`src/rtl/if_prefetch.sv`:
```
// Instruction prefetch unit: in-order ROM fetch into a small PC-tagged FIFO with redirect flush.
// Optional performance counters are enabled with `define IF_PREFETCH_PERF_EN.
module if_prefetch #(
    parameter int                ADDR_W   = 32,
    parameter int                DATA_W   = 32,
    parameter int                DEPTH    = 4,
    parameter logic [ADDR_W-1:0] RESET_PC = '0
) (
    input  logic              clk,
    input  logic              rst,
    input  logic              redirect_valid,
    input  logic [ADDR_W-1:0] redirect_addr,
    output logic              mem_req,
    output logic [ADDR_W-1:0] mem_addr,
    input  logic              mem_gnt,
    input  logic              mem_rvalid,
    input  logic [DATA_W-1:0] mem_rdata,
    output logic              inst_valid,
    output logic [ADDR_W-1:0] inst_pc,
    output logic [DATA_W-1:0] inst_data,
    input  logic              inst_ready
`ifdef IF_PREFETCH_PERF_EN
    ,
    output logic [31:0]       perf_fetch_cnt,
    output logic [31:0]       perf_flush_cnt
`endif
);

    localparam int              PTR_W = $clog2(DEPTH);
    localparam int              CNT_W = $clog2(DEPTH + 1);
    localparam logic [CNT_W:0]  LIMIT = (CNT_W + 1)'(DEPTH);

    typedef enum logic [1:0] {
        BOOT  = 2'd0,
        RUN   = 2'd1,
        DRAIN = 2'd2
    } state_t;

    state_t             state_q, state_d;
    logic [ADDR_W-1:0]  fetch_pc_q, resp_pc_q, redirect_pc;
    logic [CNT_W-1:0]   occ_q, occ_d, outst_q, outst_d, discard_q, discard_d;
    logic [CNT_W:0]     total;
    logic [PTR_W-1:0]   rd_ptr_q, wr_ptr_q;
    logic [ADDR_W-1:0]  fifo_pc   [DEPTH];
    logic [DATA_W-1:0]  fifo_data [DEPTH];
    logic               grant, rv, push, pop;

    assign redirect_pc = {redirect_addr[ADDR_W-1:2], 2'b00};
    assign total       = {1'b0, occ_q} + {1'b0, outst_q};
    assign mem_req     = (state_q == RUN) && (total < LIMIT) && !redirect_valid;
    assign mem_addr    = fetch_pc_q;
    assign grant       = mem_req && mem_gnt;
    // A response with nothing outstanding is a protocol error and is ignored entirely.
    assign rv          = mem_rvalid && (outst_q != '0);
    assign push        = rv && (discard_q == '0) && !redirect_valid;
    assign inst_valid  = (occ_q != '0);
    assign pop         = inst_valid && inst_ready && !redirect_valid;
    assign inst_pc     = inst_valid ? fifo_pc[rd_ptr_q]   : '0;
    assign inst_data   = inst_valid ? fifo_data[rd_ptr_q] : '0;

    // NOTE: every always_comb output gets a default first so no path can infer a latch.
    always_comb begin
        state_d   = state_q;
        occ_d     = occ_q;
        outst_d   = outst_q;
        discard_d = discard_q;

        if (grant && !rv)      outst_d = outst_q + CNT_W'(1);
        else if (!grant && rv) outst_d = outst_q - CNT_W'(1);

        if (redirect_valid)    occ_d = '0;
        else if (push && !pop) occ_d = occ_q + CNT_W'(1);
        else if (pop && !push) occ_d = occ_q - CNT_W'(1);

        // No grant can coincide with a redirect, so outst_d is exactly the surviving in-flight count.
        if (redirect_valid && state_q != DRAIN) discard_d = outst_d;
        else if (rv && discard_q != '0)         discard_d = discard_q - CNT_W'(1);

        unique case (state_q)
            BOOT:    state_d = RUN;
            RUN:     if (redirect_valid && discard_d != '0) state_d = DRAIN;
            DRAIN:   if (discard_d == '0) state_d = RUN;
            default: state_d = BOOT;
        endcase
    end

    // NOTE: sequential state uses non-blocking assignments so all registers update from pre-edge values.
    always_ff @(posedge clk or negedge rst) begin
        if (!rst) begin
            state_q    <= BOOT;
            fetch_pc_q <= RESET_PC;
            resp_pc_q  <= RESET_PC;
            occ_q      <= '0;
            outst_q    <= '0;
            discard_q  <= '0;
            rd_ptr_q   <= '0;
            wr_ptr_q   <= '0;
        end else begin
            state_q   <= state_d;
            occ_q     <= occ_d;
            outst_q   <= outst_d;
            discard_q <= discard_d;

            if (redirect_valid) fetch_pc_q <= redirect_pc;
            else if (grant)     fetch_pc_q <= fetch_pc_q + ADDR_W'(4);

            if (redirect_valid) resp_pc_q <= redirect_pc;
            else if (push)      resp_pc_q <= resp_pc_q + ADDR_W'(4);

            if (redirect_valid) rd_ptr_q <= '0;
            else if (pop)       rd_ptr_q <= rd_ptr_q + PTR_W'(1);

            if (redirect_valid) wr_ptr_q <= '0;
            else if (push)      wr_ptr_q <= wr_ptr_q + PTR_W'(1);
        end
    end

    // NOTE: FIFO storage has no reset; the head outputs are gated by inst_valid instead.
    always_ff @(posedge clk) begin
        if (push) begin
            fifo_pc[wr_ptr_q]   <= resp_pc_q;
            fifo_data[wr_ptr_q] <= mem_rdata;
        end
    end

`ifdef IF_PREFETCH_PERF_EN
    always_ff @(posedge clk or negedge rst) begin
        if (!rst) begin
            perf_fetch_cnt <= '0;
            perf_flush_cnt <= '0;
        end else begin
            if (grant)          perf_fetch_cnt <= perf_fetch_cnt + 32'd1;
            if (redirect_valid) perf_flush_cnt <= perf_flush_cnt + 32'd1;
        end
    end
`endif

endmodule

```
`config.mk`:
```
export PLATFORM = asap7
export DESIGN_NAME = if_prefetch
export DESIGN_NICKNAME = d
export VERILOG_FILES = /design/src/rtl/if_prefetch.sv
export SDC_FILE = /design/constraint.sdc
export NUM_CORES = 1
export LEC_CHECK = 0
export BUFFER_PORTS_ARGS = -buffer_cell BUFx4_ASAP7_75t_R
export CORE_MARGIN = 1.2
export CORE_UTILIZATION = 45
export CORNER = TC
export DETAILED_ROUTE_END_ITERATION = 8
export GPL_ROUTABILITY_DRIVEN = 0
export PLACE_DENSITY = 0.65
export SYNTH_ARGS = -nofsm -noshare
export SYNTH_HDL_FRONTEND = slang
export SYNTH_SLANG_ARGS = --single-unit
```
`constraint.sdc`:
```
# times in ps, capacitances in fF
create_clock -name clk -period 447 [get_ports clk]
set_input_delay 44.7 -clock clk [delete_from_list [all_inputs] [get_ports clk]]
set_output_delay 44.7 -clock clk [all_outputs]
set_load 0.5 [all_outputs]
```
==> results of run 1 <==
[worst max path at each step]
stage | endpoint | slack (ps) | depth (start not counted)
floorplan | mem_addr[28] | 77 | 7
global placement | mem_addr[28] | 59 | 6
detailed placement | fifo_pc[0][20] | 56 | 7
CTS | inst_pc[8] | 9 | 4
global route | inst_data[2] | 13 | 5
finish | inst_data[16] | 13 | 5
[sequential cells by signal, indices dropped and copies added (netlist names)]
register,count
fifo_data,128
fifo_pc,120
mem_addr,30
resp_pc_q,30
discard_q,3
occ_q,3
outst_q,3
rd_ptr_q,2
state_q,2
wr_ptr_q,2
[metrics by stage]
step / power (mW) / utilization (%) / hold WS, ps / setup slack, ps
4_1_cts: 3.621 / 52.18 / 0.1180 / 9.320
2_1_floorplan: 2.608 / - / 23.54 / 77.13
5_1_grt: 3.726 / 52.31 / 0.1567 / 12.58
3_3_place_gp: 2.974 / 49.23 / 66.41 / 59.11
6_report: 3.598 / 52.31 / 3.391 / 13.19
3_5_place_dp: 2.990 / 49.23 / 66.63 / 55.71
[power by group through the flow]
| stage | logic (mW) | clock network (mW) | registers [mW] |
|---|---|---|---|
| 2_1_floorplan | 1.18 | 0 | 1.43 |
| 3_3_place_gp | 1.52 | 0 | 1.45 |
| 3_5_place_dp | 1.53 | 0 | 1.46 |
| 4_1_cts | 1.55 | 0.638 | 1.43 |
| 5_1_grt | 1.62 | 0.660 | 1.44 |
| 6_report | 1.54 | 0.629 | 1.43 |
[critical path, delay by kind of cell (launching register included)]
family,cells,cell delay [ps]
compound gates,2,56
buf+inv,2,71
flops,1,75
simple gates,1,41
[final cells by class]
type / count / area (um^2)
fillers: 2553 / 241.8
flip-flops and latches: 323 / 100.7
well taps: 166 / 4.841
tie cells: 79 / 3.455
repair buffers: 309 / 29.03
clock buffers: 26 / 6.751
clock inverters: 7 / 0.6561
inverters: 172 / 7.552
multi-input cells: 1127 / 112.2
[logic make-up (layout without fill, tap and decap cells)]
group | count (synthesis) | after routing | synth area share, %
compound gates | 533 | 533 | 23.76
flops | 323 | 323 | 43.39
simple gates | 542 | 542 | 20.91
fa+ha+maj | 1 | 1 | 0.08790
other cells | 2 | 79 | 0.03767
xor+xnor | 51 | 51 | 3.535
buf+inv | 328 | 514 | 8.282
[layout by cell type, fill, tap and decap left out, types with 4 or more instances in the layout]
master       synthesis  layout
AO21x1             190     190
BUFx3                8      26
XNOR2x2             33      33
OR5x1               12      12
INVx1              172     172
DFFASRHQNx1         75      75
BUFx2              145     115
AOI21x1             62      62
BUFx6f               3       6
AND3x1              16      16
BUFx4                0     161
AO32x1               7       7
BUFx16f              0      16
OR4x1               30      30
XOR2x2              16      16
DFFHQNx1           248     248
OA21x2             125     125
OAI21x1             15      15
OR2x2               13      13
NAND2x1            199     198
OA211x2            127     127
OR3x1               29      29
TIELOx1              1       4
NOR2x1              70      70
AND2x2             165     165
TIEHIx1              1      75
[timing repair]
item,4_1_cts,5_1_grt
hold buffers,104,8
gates resized for setup,0,2
setup buffers,0,0
hold endpoints to repair,249,22
setup endpoints to repair,0,22
[routing by layer]
metal  part of all wire [%]  up-vias
M1                        -     6276
M2                       41     8874
M3                       48      824
M4                      8.7       89
M5                      1.8        0
M6                        0        0
M7                        0        -
==> impl_metrics.toml, run 1 <==
[run_status]
status = "completed"

[cells_and_area]
final-instance-count-excl-fill = 2209
insertedDiodeCount = 0
fin_nets = 2102
drive_gt1_share_pct = 40.33
postLayoutCellArea_um2 = 265.2
area_growth_pct = 14.22

[clock_tree]
cts.sinks = 323
cts-root-buf = "BUFx8"
h-tree-depth = 1
cts_made_buffers = 19
clk_pin_slew_ps = 19
cts_tree = "built"
clockBufferDepth = 3
clk_latency_ps = 90

[power_and_ir_drop]
power.density_mw_per_mm2 = 13570
switchingPower_mw = 1.092
seq_power_share_pct = 39.7
p_clk_share_pct = 17.5
intPower_mw = 2.506
swShare_pct = 30.36
pwr-share-comb_pct = 42.8
vdd_drop_max_mv = 5.721
p_leak_nw = 237.1

[floorplan]
rows = 83
core-area_um2 = 507.0
dieArea_um2 = 630.8
start_util_pct = 45.80
die_w_um = 25.12
dieHeight_um = 25.12
boundaryPins = 168

[critical_path]
path_cells = "BUFx24 > NAND2x1 > OA211x2 > OA21x2 > BUFx4"
reg2reg_slack_ps = 45
r2r_end = "fifo_data[3][4]"
cp_slowest_stage_delay_ps = 75
cp_max_fo = 176
startpoint = "rd_ptr_q[0]"
slowest_stage = "DFFASRHQNx1"
reg2reg_from = "outst_q[2]"
start_kind = "flip-flop"
cp.arrival_ps = 389
cp.required_ps = 402
worst_setup_path_end_kind = "output pin"
ff2ff_path_depth = 7
crit_type = "reg -> out"

[place]
place_area_um2 = 249.6
io_buffer_count = 161
dp_hpwl_um = 2926
place_inst = 2064

[route]
m3_length_um = 2330
m4_wirelength_um = 422
first_iter_violations = 318
drtPass1Iterations = 4
ant_nets = 0
drc = 0
wl_m2_um = 2005
wl_per_cell_um = 2.194
routed_wl_um = 4846
via_count = 16060
vias_per_cell = 7.272

[global_routing]
grt_usage_pct = 8.996
groute.layer.m3.usage_pct = 18.26
overflow = 0
grt_pass1_vias = 14700
grt_pass1_wl_um = 7576
global_route.usage.m2_pct = 22.13
use_m4_pct = 2.100
grt_max_degree = 177
top_usage_layer = "M2"

[min_path]
hp-start = "mem_rdata[1]"
holdPathStages = 3
whs_endpoint = "fifo_data[2][1]"
worst_hold_path_type = "in -> reg"

[job]
maxCapViolCount = 0

[synthesis]
synthTopCellsByCount = "DFFHQNx1 (248), NAND2x1 (199), AO21x1 (190), INVx1 (172), AND2x2 (165)"
synth.most_common_cell = "DFFHQNx1"
syn_avg_cell_area_um2 = 0.1305
synth_area_um2 = 232.2
ys_seq_area_share_pct = 43.39
yosys_most_used_dff = "DFFHQNx1"
yosys_warnings = 1
synthArstFlopShare_pct = 23.22
synth_top_area_share_pct = 31.14
yosys-top-cells-area = "DFFHQNx1 (31%), DFFASRHQNx1 (12%), NAND2x1 (7.5%)"
synth-seq-cells = 323
yosysTopAreaCell = "DFFHQNx1"
synthDistinctLibCells = 35
syn-instance-count = 1780

[sta]
rsz0062_at_grt = "no"
hold_viol_final = 0
setup_viol = 0
tns_ps = 0
drv_slew = 0
fin_crit_ps = 433.8
fmax_mhz = 2305
relSlewSlack_pct = 36.04
fin_crit_sh_pct = 97.05
clock_skew_ps = 8.379
tightest_slew_ps = 204.7
Power figures use the tool's default switching activity.
==> run 2: changes to the inputs <==
--- a/config.mk
+++ b/config.mk
@@ -5,6 +5,7 @@
 export SDC_FILE = /design/constraint.sdc
 export NUM_CORES = 1
 export LEC_CHECK = 0
+export ABC_AREA = 1
 export BUFFER_PORTS_ARGS = -buffer_cell BUFx4_ASAP7_75t_R
 export CORE_MARGIN = 1.2
 export CORE_UTILIZATION = 45
@@ -12,6 +13,7 @@
 export DETAILED_ROUTE_END_ITERATION = 8
 export GPL_ROUTABILITY_DRIVEN = 0
 export PLACE_DENSITY = 0.65
+export SLEW_MARGIN = 15
 export SYNTH_ARGS = -nofsm -noshare
 export SYNTH_HDL_FRONTEND = slang
 export SYNTH_SLANG_ARGS = --single-unit
==> run 2 against run 1 <==
Against the previous run:
- first-iteration DRC count up 6.9%
- worst setup slack improved by 8.3 ps
- die area is 0.36% lower
- maximum frequency increased by 1.9%
- clock power down 3%
- via count decreased by 1.6%
- clock-buffer cell count unchanged
- synthesized area shrank 0.40%
- sequential power is 9% higher
- synthesized cell count fell by 2.5%
- global-route usage grew 0.23 points
- core utilization fell by 0.92 points
- critical path type is now reg -> reg
- critical endpoint is now fifo_data[3][18]
- largest power group unchanged
==> impl_metrics.toml, run 2 <==
[clock_tree]
cts_resized = 0
h-tree-depth = 1
cts-root-buf = "BUFx8"
cts.sinks = 323
clk_latency_ps = 89
cts_tree = "built"
clockBufferDepth = 3
clk_pin_slew_ps = 16
cts_made_buffers = 19

[power_and_ir_drop]
power.density_mw_per_mm2 = 14470
finalPower_mw = 3.770
vdd_drop_max_mv = 4.252
p_leak_nw = 214.5

[synthesis]
yosys.area_share.adder_pct = 0.08825
synthXorXnorAreaFrac_pct = 2.011
synth-simple-area-share_pct = 17.72
synth_top_area_share_pct = 31.27
synthDistinctLibCells = 40
ys_seq_area_share_pct = 43.56
synth.most_common_cell = "AO21x1"
synthTopCellsByCount = "AO21x1 (471), DFFHQNx1 (248), NOR2x1 (232), NAND2x1 (118), INVx1 (98)"
yosys-top-cells-area = "DFFHQNx1 (31%), AO21x1 (18%), DFFASRHQNx1 (12%)"
synthArstFlopShare_pct = 23.22
synth_compound_area_share_pct = 29.54
syn-instance-count = 1735
synth-seq-cells = 323
synth_area_um2 = 231.3
yosys_most_used_dff = "DFFHQNx1"
yosys_warnings = 1
syn_avg_cell_area_um2 = 0.1333
synth_comb_area_leader = "compound AO/OA/AOI/OAI gates"
yosysTopAreaCell = "DFFHQNx1"

[floorplan]
dieHeight_um = 25.07
start_util_pct = 45.62
dieArea_um2 = 628.6
rows = 83
core-area_um2 = 507.0
boundaryPins = 168
die_w_um = 25.07

[sta]
hold_viol_final = 0
tns_ps = 0
rsz0062_at_grt = "no"
drv_slew = 0
fin_crit_ps = 425.6
clock_skew_ps = 9.113
tightest_slew_ps = 192.8
fmax_mhz = 2350
fin_crit_sh_pct = 95.20
relSlewSlack_pct = 39.77
setup_viol = 0
fin_hold_ws_ps = 2.489

[cells_and_area]
nFillCells = 2563
layout_common_cells = "AO21x1 (471), DFFHQNx1 (248), NOR2x1 (232)"
area_growth_pct = 12.66
final_common_cell = "AO21x1"
largest_register_ffs = 128
utilization_pct = 51.39
reg_top3 = "fifo_data (128), fifo_pc (120)"
seqCellArea_um2 = 100.7
largest_register = "fifo_data"
fin_nets = 2036
final-instance-count-excl-fill = 2142
drive_gt1_share_pct = 22.62
insertedDiodeCount = 0
multi_input_area_um2 = 114.2

[critical_path]
cp.arrival_ps = 495
cp.required_ps = 517
crit_type = "reg -> reg"
start_kind = "flip-flop"
cp_max_fo = 76
worst_setup_path_end_kind = "flip-flop"

[route]
wl_m2_um = 2062
drtPass1Iterations = 4
wl_per_cell_um = 2.269
drc = 0
first_iter_violations = 340
vias_per_cell = 7.382
via_count = 15810
routed_wl_um = 4861
m4_wirelength_um = 424
ant_nets = 0
m3_length_um = 2268

[global_routing]
grt_pass1_wl_um = 7595
grt_usage_pct = 9.224
grt_max_degree = 125
overflow = 0
grt_pass1_vias = 14580

[place]
place_inst = 2036
dp_hpwl_um = 3032
io_buffer_count = 161

[run_status]
status = "completed"

[min_path]
worst_hold_path_type = "in -> async"

[job]
maxCapViolCount = 0
-- run 2: worst paths after layout --
path                               startpoint                to  slack, ps  cells after the start
worst max-delay path               outst_q[0]  fifo_data[3][18]         21                     10
worst min-delay path                      rst     resp_pc_q[26]          2                      3
worst max register to register     outst_q[0]  fifo_data[3][18]         21                     10
worst min register to register  resp_pc_q[24]     resp_pc_q[24]         63                      1
max in group asynchronous                 rst     resp_pc_q[12]        338                      4
min in group clk                mem_rdata[24]  fifo_data[2][24]          4                      3
-- run 2: kinds of logic (layout without fill, tap and decap cells) --
logic type	Yosys count	after routing
AND/OR/NAND/NOR	447	447
flip-flops	323	323
adder cells (fa/ha/maj)	1	1
AO/OA/AOI/OAI	706	706
buffers and inverters	227	391
other	2	79
XOR/XNOR	29	29
-- run 2: worst max-delay path, stage by stage (launching register included) --
cell and delay, ps:
DFFASRHQNx1 69, NAND2x2 18, OA21x2 36, AND3x4 36, NAND2x2 23, NOR2x2 31
INVx4 19, OR3x1 39, BUFx10 36, NAND2x1 30, OA21x2 26
-- run 2: repair_timing --
action                                  4_1_cts  5_1_grt
setup buffers                                 0        3
hold endpoints to repair                    170        7
endpoints found under the setup margin        0       34
hold buffers                                 65        5
-- run 2: stage by stage --
stage,area (um^2),worst slack [ps]
after global placement,247.7,22.70
after floorplan,234.7,73.25
after CTS,259.5,14.67
after global routing,260.6,7.062
after detailed placement,247.7,17.49
final,260.6,21.44
-- run 2: cell type report --
cell class                      count  share of cell area (%)
Tie cell                           79                   1.326
Sequential cell                   323                   38.66
Clock buffer                       26                   2.540
Multi-Input combinational cell   1183                   43.81
Clock inverter                      6                  0.1846
Tap cell                          166                   1.858
Inverter                          100                   1.718
Timing Repair Buffer              259                   9.898
-- run 2: report_power, final --
part	leakage [nW]	internal [mW]	switching, mW
registers	67.4	1.34	0.216
clock network	10.7	0.314	0.298
logic	136	0.880	0.719
total	215	2.54	1.23
-- run 2: layer usage --
layer	global-route usage (%)	part of all wire, %
M4	2.454	8.7
M6	0	0
M7	0	0
M5	1.345	2.2
M3	18.16	47
M2	23.06	42
==> run 3: changes to the inputs <==
--- a/config.mk
+++ b/config.mk
@@ -12,6 +12,7 @@
 export CORNER = TC
 export DETAILED_ROUTE_END_ITERATION = 8
 export GPL_ROUTABILITY_DRIVEN = 0
+export MAX_ROUTING_LAYER = M5
 export PLACE_DENSITY = 0.65
 export SLEW_MARGIN = 15
 export SYNTH_ARGS = -nofsm -noshare
==> constraint.sdc (replaced) <==
# times in ps, capacitances in fF
create_clock -name clk -period 470 [get_ports clk]
set_input_delay 47 -clock clk [delete_from_list [all_inputs] [get_ports clk]]
set_output_delay 47 -clock clk [all_outputs]
set_load 0.5 [all_outputs]
==> run 3 against run 2 <==
Against the previous run:
- the run now ends with negative hold slack unresolved
- die area stayed put
- total power is 5.5% lower
- sequential share of layout area is 0.33 points higher
- critical path type is now reg -> out
- highest routed layer unchanged
- clock skew is 0.92 ps higher
- clock power is 7.0% lower
- flip-flop and latch count stayed put
- largest power group unchanged
- non-clock buffer count is 21 lower
- combinational power is 6% lower
- worst hold slack worse by 9.8 ps
- clock-buffer cell count is 1 lower
==> impl_metrics.toml, run 3 (synthesis gave the netlist of run 2 again) <==
[power_and_ir_drop]
vdd_drop_max_mv = 5.128
swShare_pct = 32.84
p_leak_nw = 212.4
intPower_mw = 2.393
switchingPower_mw = 1.170
power.density_mw_per_mm2 = 13790
pwr-share-comb_pct = 42.4
finalPower_mw = 3.563
p_clk_share_pct = 16.0
seq_power_share_pct = 41.6

[sta]
drv_slew = 0
fmax_mhz = 2324
tightest_slew_ps = 291.8
rsz0062_at_grt = "no"
clock_skew_ps = 10.03
tns_ps = 0
fin_crit_sh_pct = 91.57
setup_viol = 0
relSlewSlack_pct = 8.812
hold_viol_final = 3
fin_crit_ps = 430.4
fin_hold_ws_ps = -7.325

[cells_and_area]
drive_gt1_share_pct = 21.79
largest_register_ffs = 128
multi_input_area_um2 = 114.2
final_common_cell = "AO21x1"
seqCellArea_um2 = 100.7
layout_common_cells = "AO21x1 (471), DFFHQNx1 (248), NOR2x1 (232)"
reg_top3 = "fifo_data (128), fifo_pc (120)"
insertedDiodeCount = 0
area_growth_pct = 11.72
fin_nets = 2015
largest_register = "fifo_data"
nFillCells = 2563

[critical_path]
cp.arrival_ps = 383
cp_max_fo = 61
worst_setup_path_end_kind = "output pin"
crit_type = "reg -> out"
start_kind = "flip-flop"
cp.required_ps = 423

[global_routing]
grt_pass1_vias = 14750
grt_pass1_wl_um = 7563
grt_usage_pct = 11.91
grt_max_degree = 126
overflow = 0

[route]
drtPass1Iterations = 4
via_count = 15590
routed_wl_um = 4799
wl_per_cell_um = 2.263
vias_per_cell = 7.349
first_iter_violations = 317
ant_nets = 0
drc = 0

[clock_tree]
cts_resized = 0
h-tree-depth = 1
clk_latency_ps = 90
clk_pin_slew_ps = 15
clockBufferDepth = 3
cts_tree = "built"
cts_made_buffers = 19
cts.sinks = 323
cts-root-buf = "BUFx8"

[place]
io_buffer_count = 161
dp_hpwl_um = 3072

[run_status]
status = "finished with violations"
failed_checks = "negative hold slack"

[floorplan]
die_w_um = 25.07
dieArea_um2 = 628.6
core-area_um2 = 507.0
start_util_pct = 45.62
boundaryPins = 168
dieHeight_um = 25.07
rows = 83

[job]
maxCapViolCount = 0

[min_path]
worst_hold_path_type = "in -> async"
## run 3: cell count changes in the layout (fill, tap and decap cells not counted), sizes merged
| cell | before | now |
|---|---|---|
| BUF | 285 | 263 |
| INV | 106 | 107 |
## run 3: through the flow
step / worst slack (ps) / cell area, um^2 / instances / util [%]
floorplan: 96.25 / 234.7 / 1812 / -
global placement: 70.27 / 248.1 / 2042 / 48.93
detailed placement: 67.67 / 248.1 / 2042 / 48.93
CTS: 33.92 / 258.2 / 2118 / 50.92
global route: 21.39 / 258.4 / 2121 / 50.96
finish: 39.61 / 258.4 / 2121 / 50.96
## run 3: area by class of cell
class / count / area share [%]
Tie cell: 79 / 1.337
Sequential cell: 323 / 38.99
Multi-Input combinational cell: 1183 / 44.19
Tap cell: 166 / 1.873
Inverter: 100 / 1.732
Clock buffer: 25 / 2.460
Clock inverter: 7 / 0.2031
Timing Repair Buffer: 238 / 9.220
## run 3: timing repair
action | 4_1_cts | 5_1_grt
hold buffers | 44 | 3
endpoints found under the hold margin | 168 | 3
setup buffers | 0 | 0
## run 3: path summary, 6_finish.rpt
| kind | start | cells past startpoint | endpoint | slack, ps |
|---|---|---|---|---|
| max | occ_q[2] | 4 | inst_pc[3] | 40 |
| min | rst | 2 | occ_q[2] | -7 |
| max reg2reg | outst_q[0] | 9 | fifo_data[2][5] | 51 |
| min reg2reg | resp_pc_q[24] | 1 | resp_pc_q[24] | 64 |
| max in group asynchronous | rst | 2 | mem_addr[2] | 391 |
| min in group clk | redirect_addr[13] | 3 | mem_addr[13] | 5 |
## run 3: power groups by stage
stage	registers, mW	logic (mW)	clock network (mW)
floorplan	1.48	1.14	0
detailed placement	1.51	1.51	0
global route	1.50	1.60	0.603
CTS	1.48	1.53	0.579
global placement	1.50	1.50	0
finish	1.48	1.51	0.569
## run 3: per-layer routing
layer / vias to the layer above / share of wire [%] / routed length [um] / GRT usage [%]
M6: 0 / 0 / 0 / -
M4: 107 / 8.1 / 390 / 1.846
M7: - / 0 / 0 / -
M1: 6143 / - / - / -
M5: 0 / 2.3 / 108 / 1.507
M3: 742 / 47 / 2261 / 18.31
M2: 8595 / 42 / 2039 / 22.85
## run 3: critical path, stage by stage (launching register included)
cell	delay, ps
DFFASRHQNx1	77
AND3x1	49
BUFx6f	72
AOI21x1	31
BUFx4	36
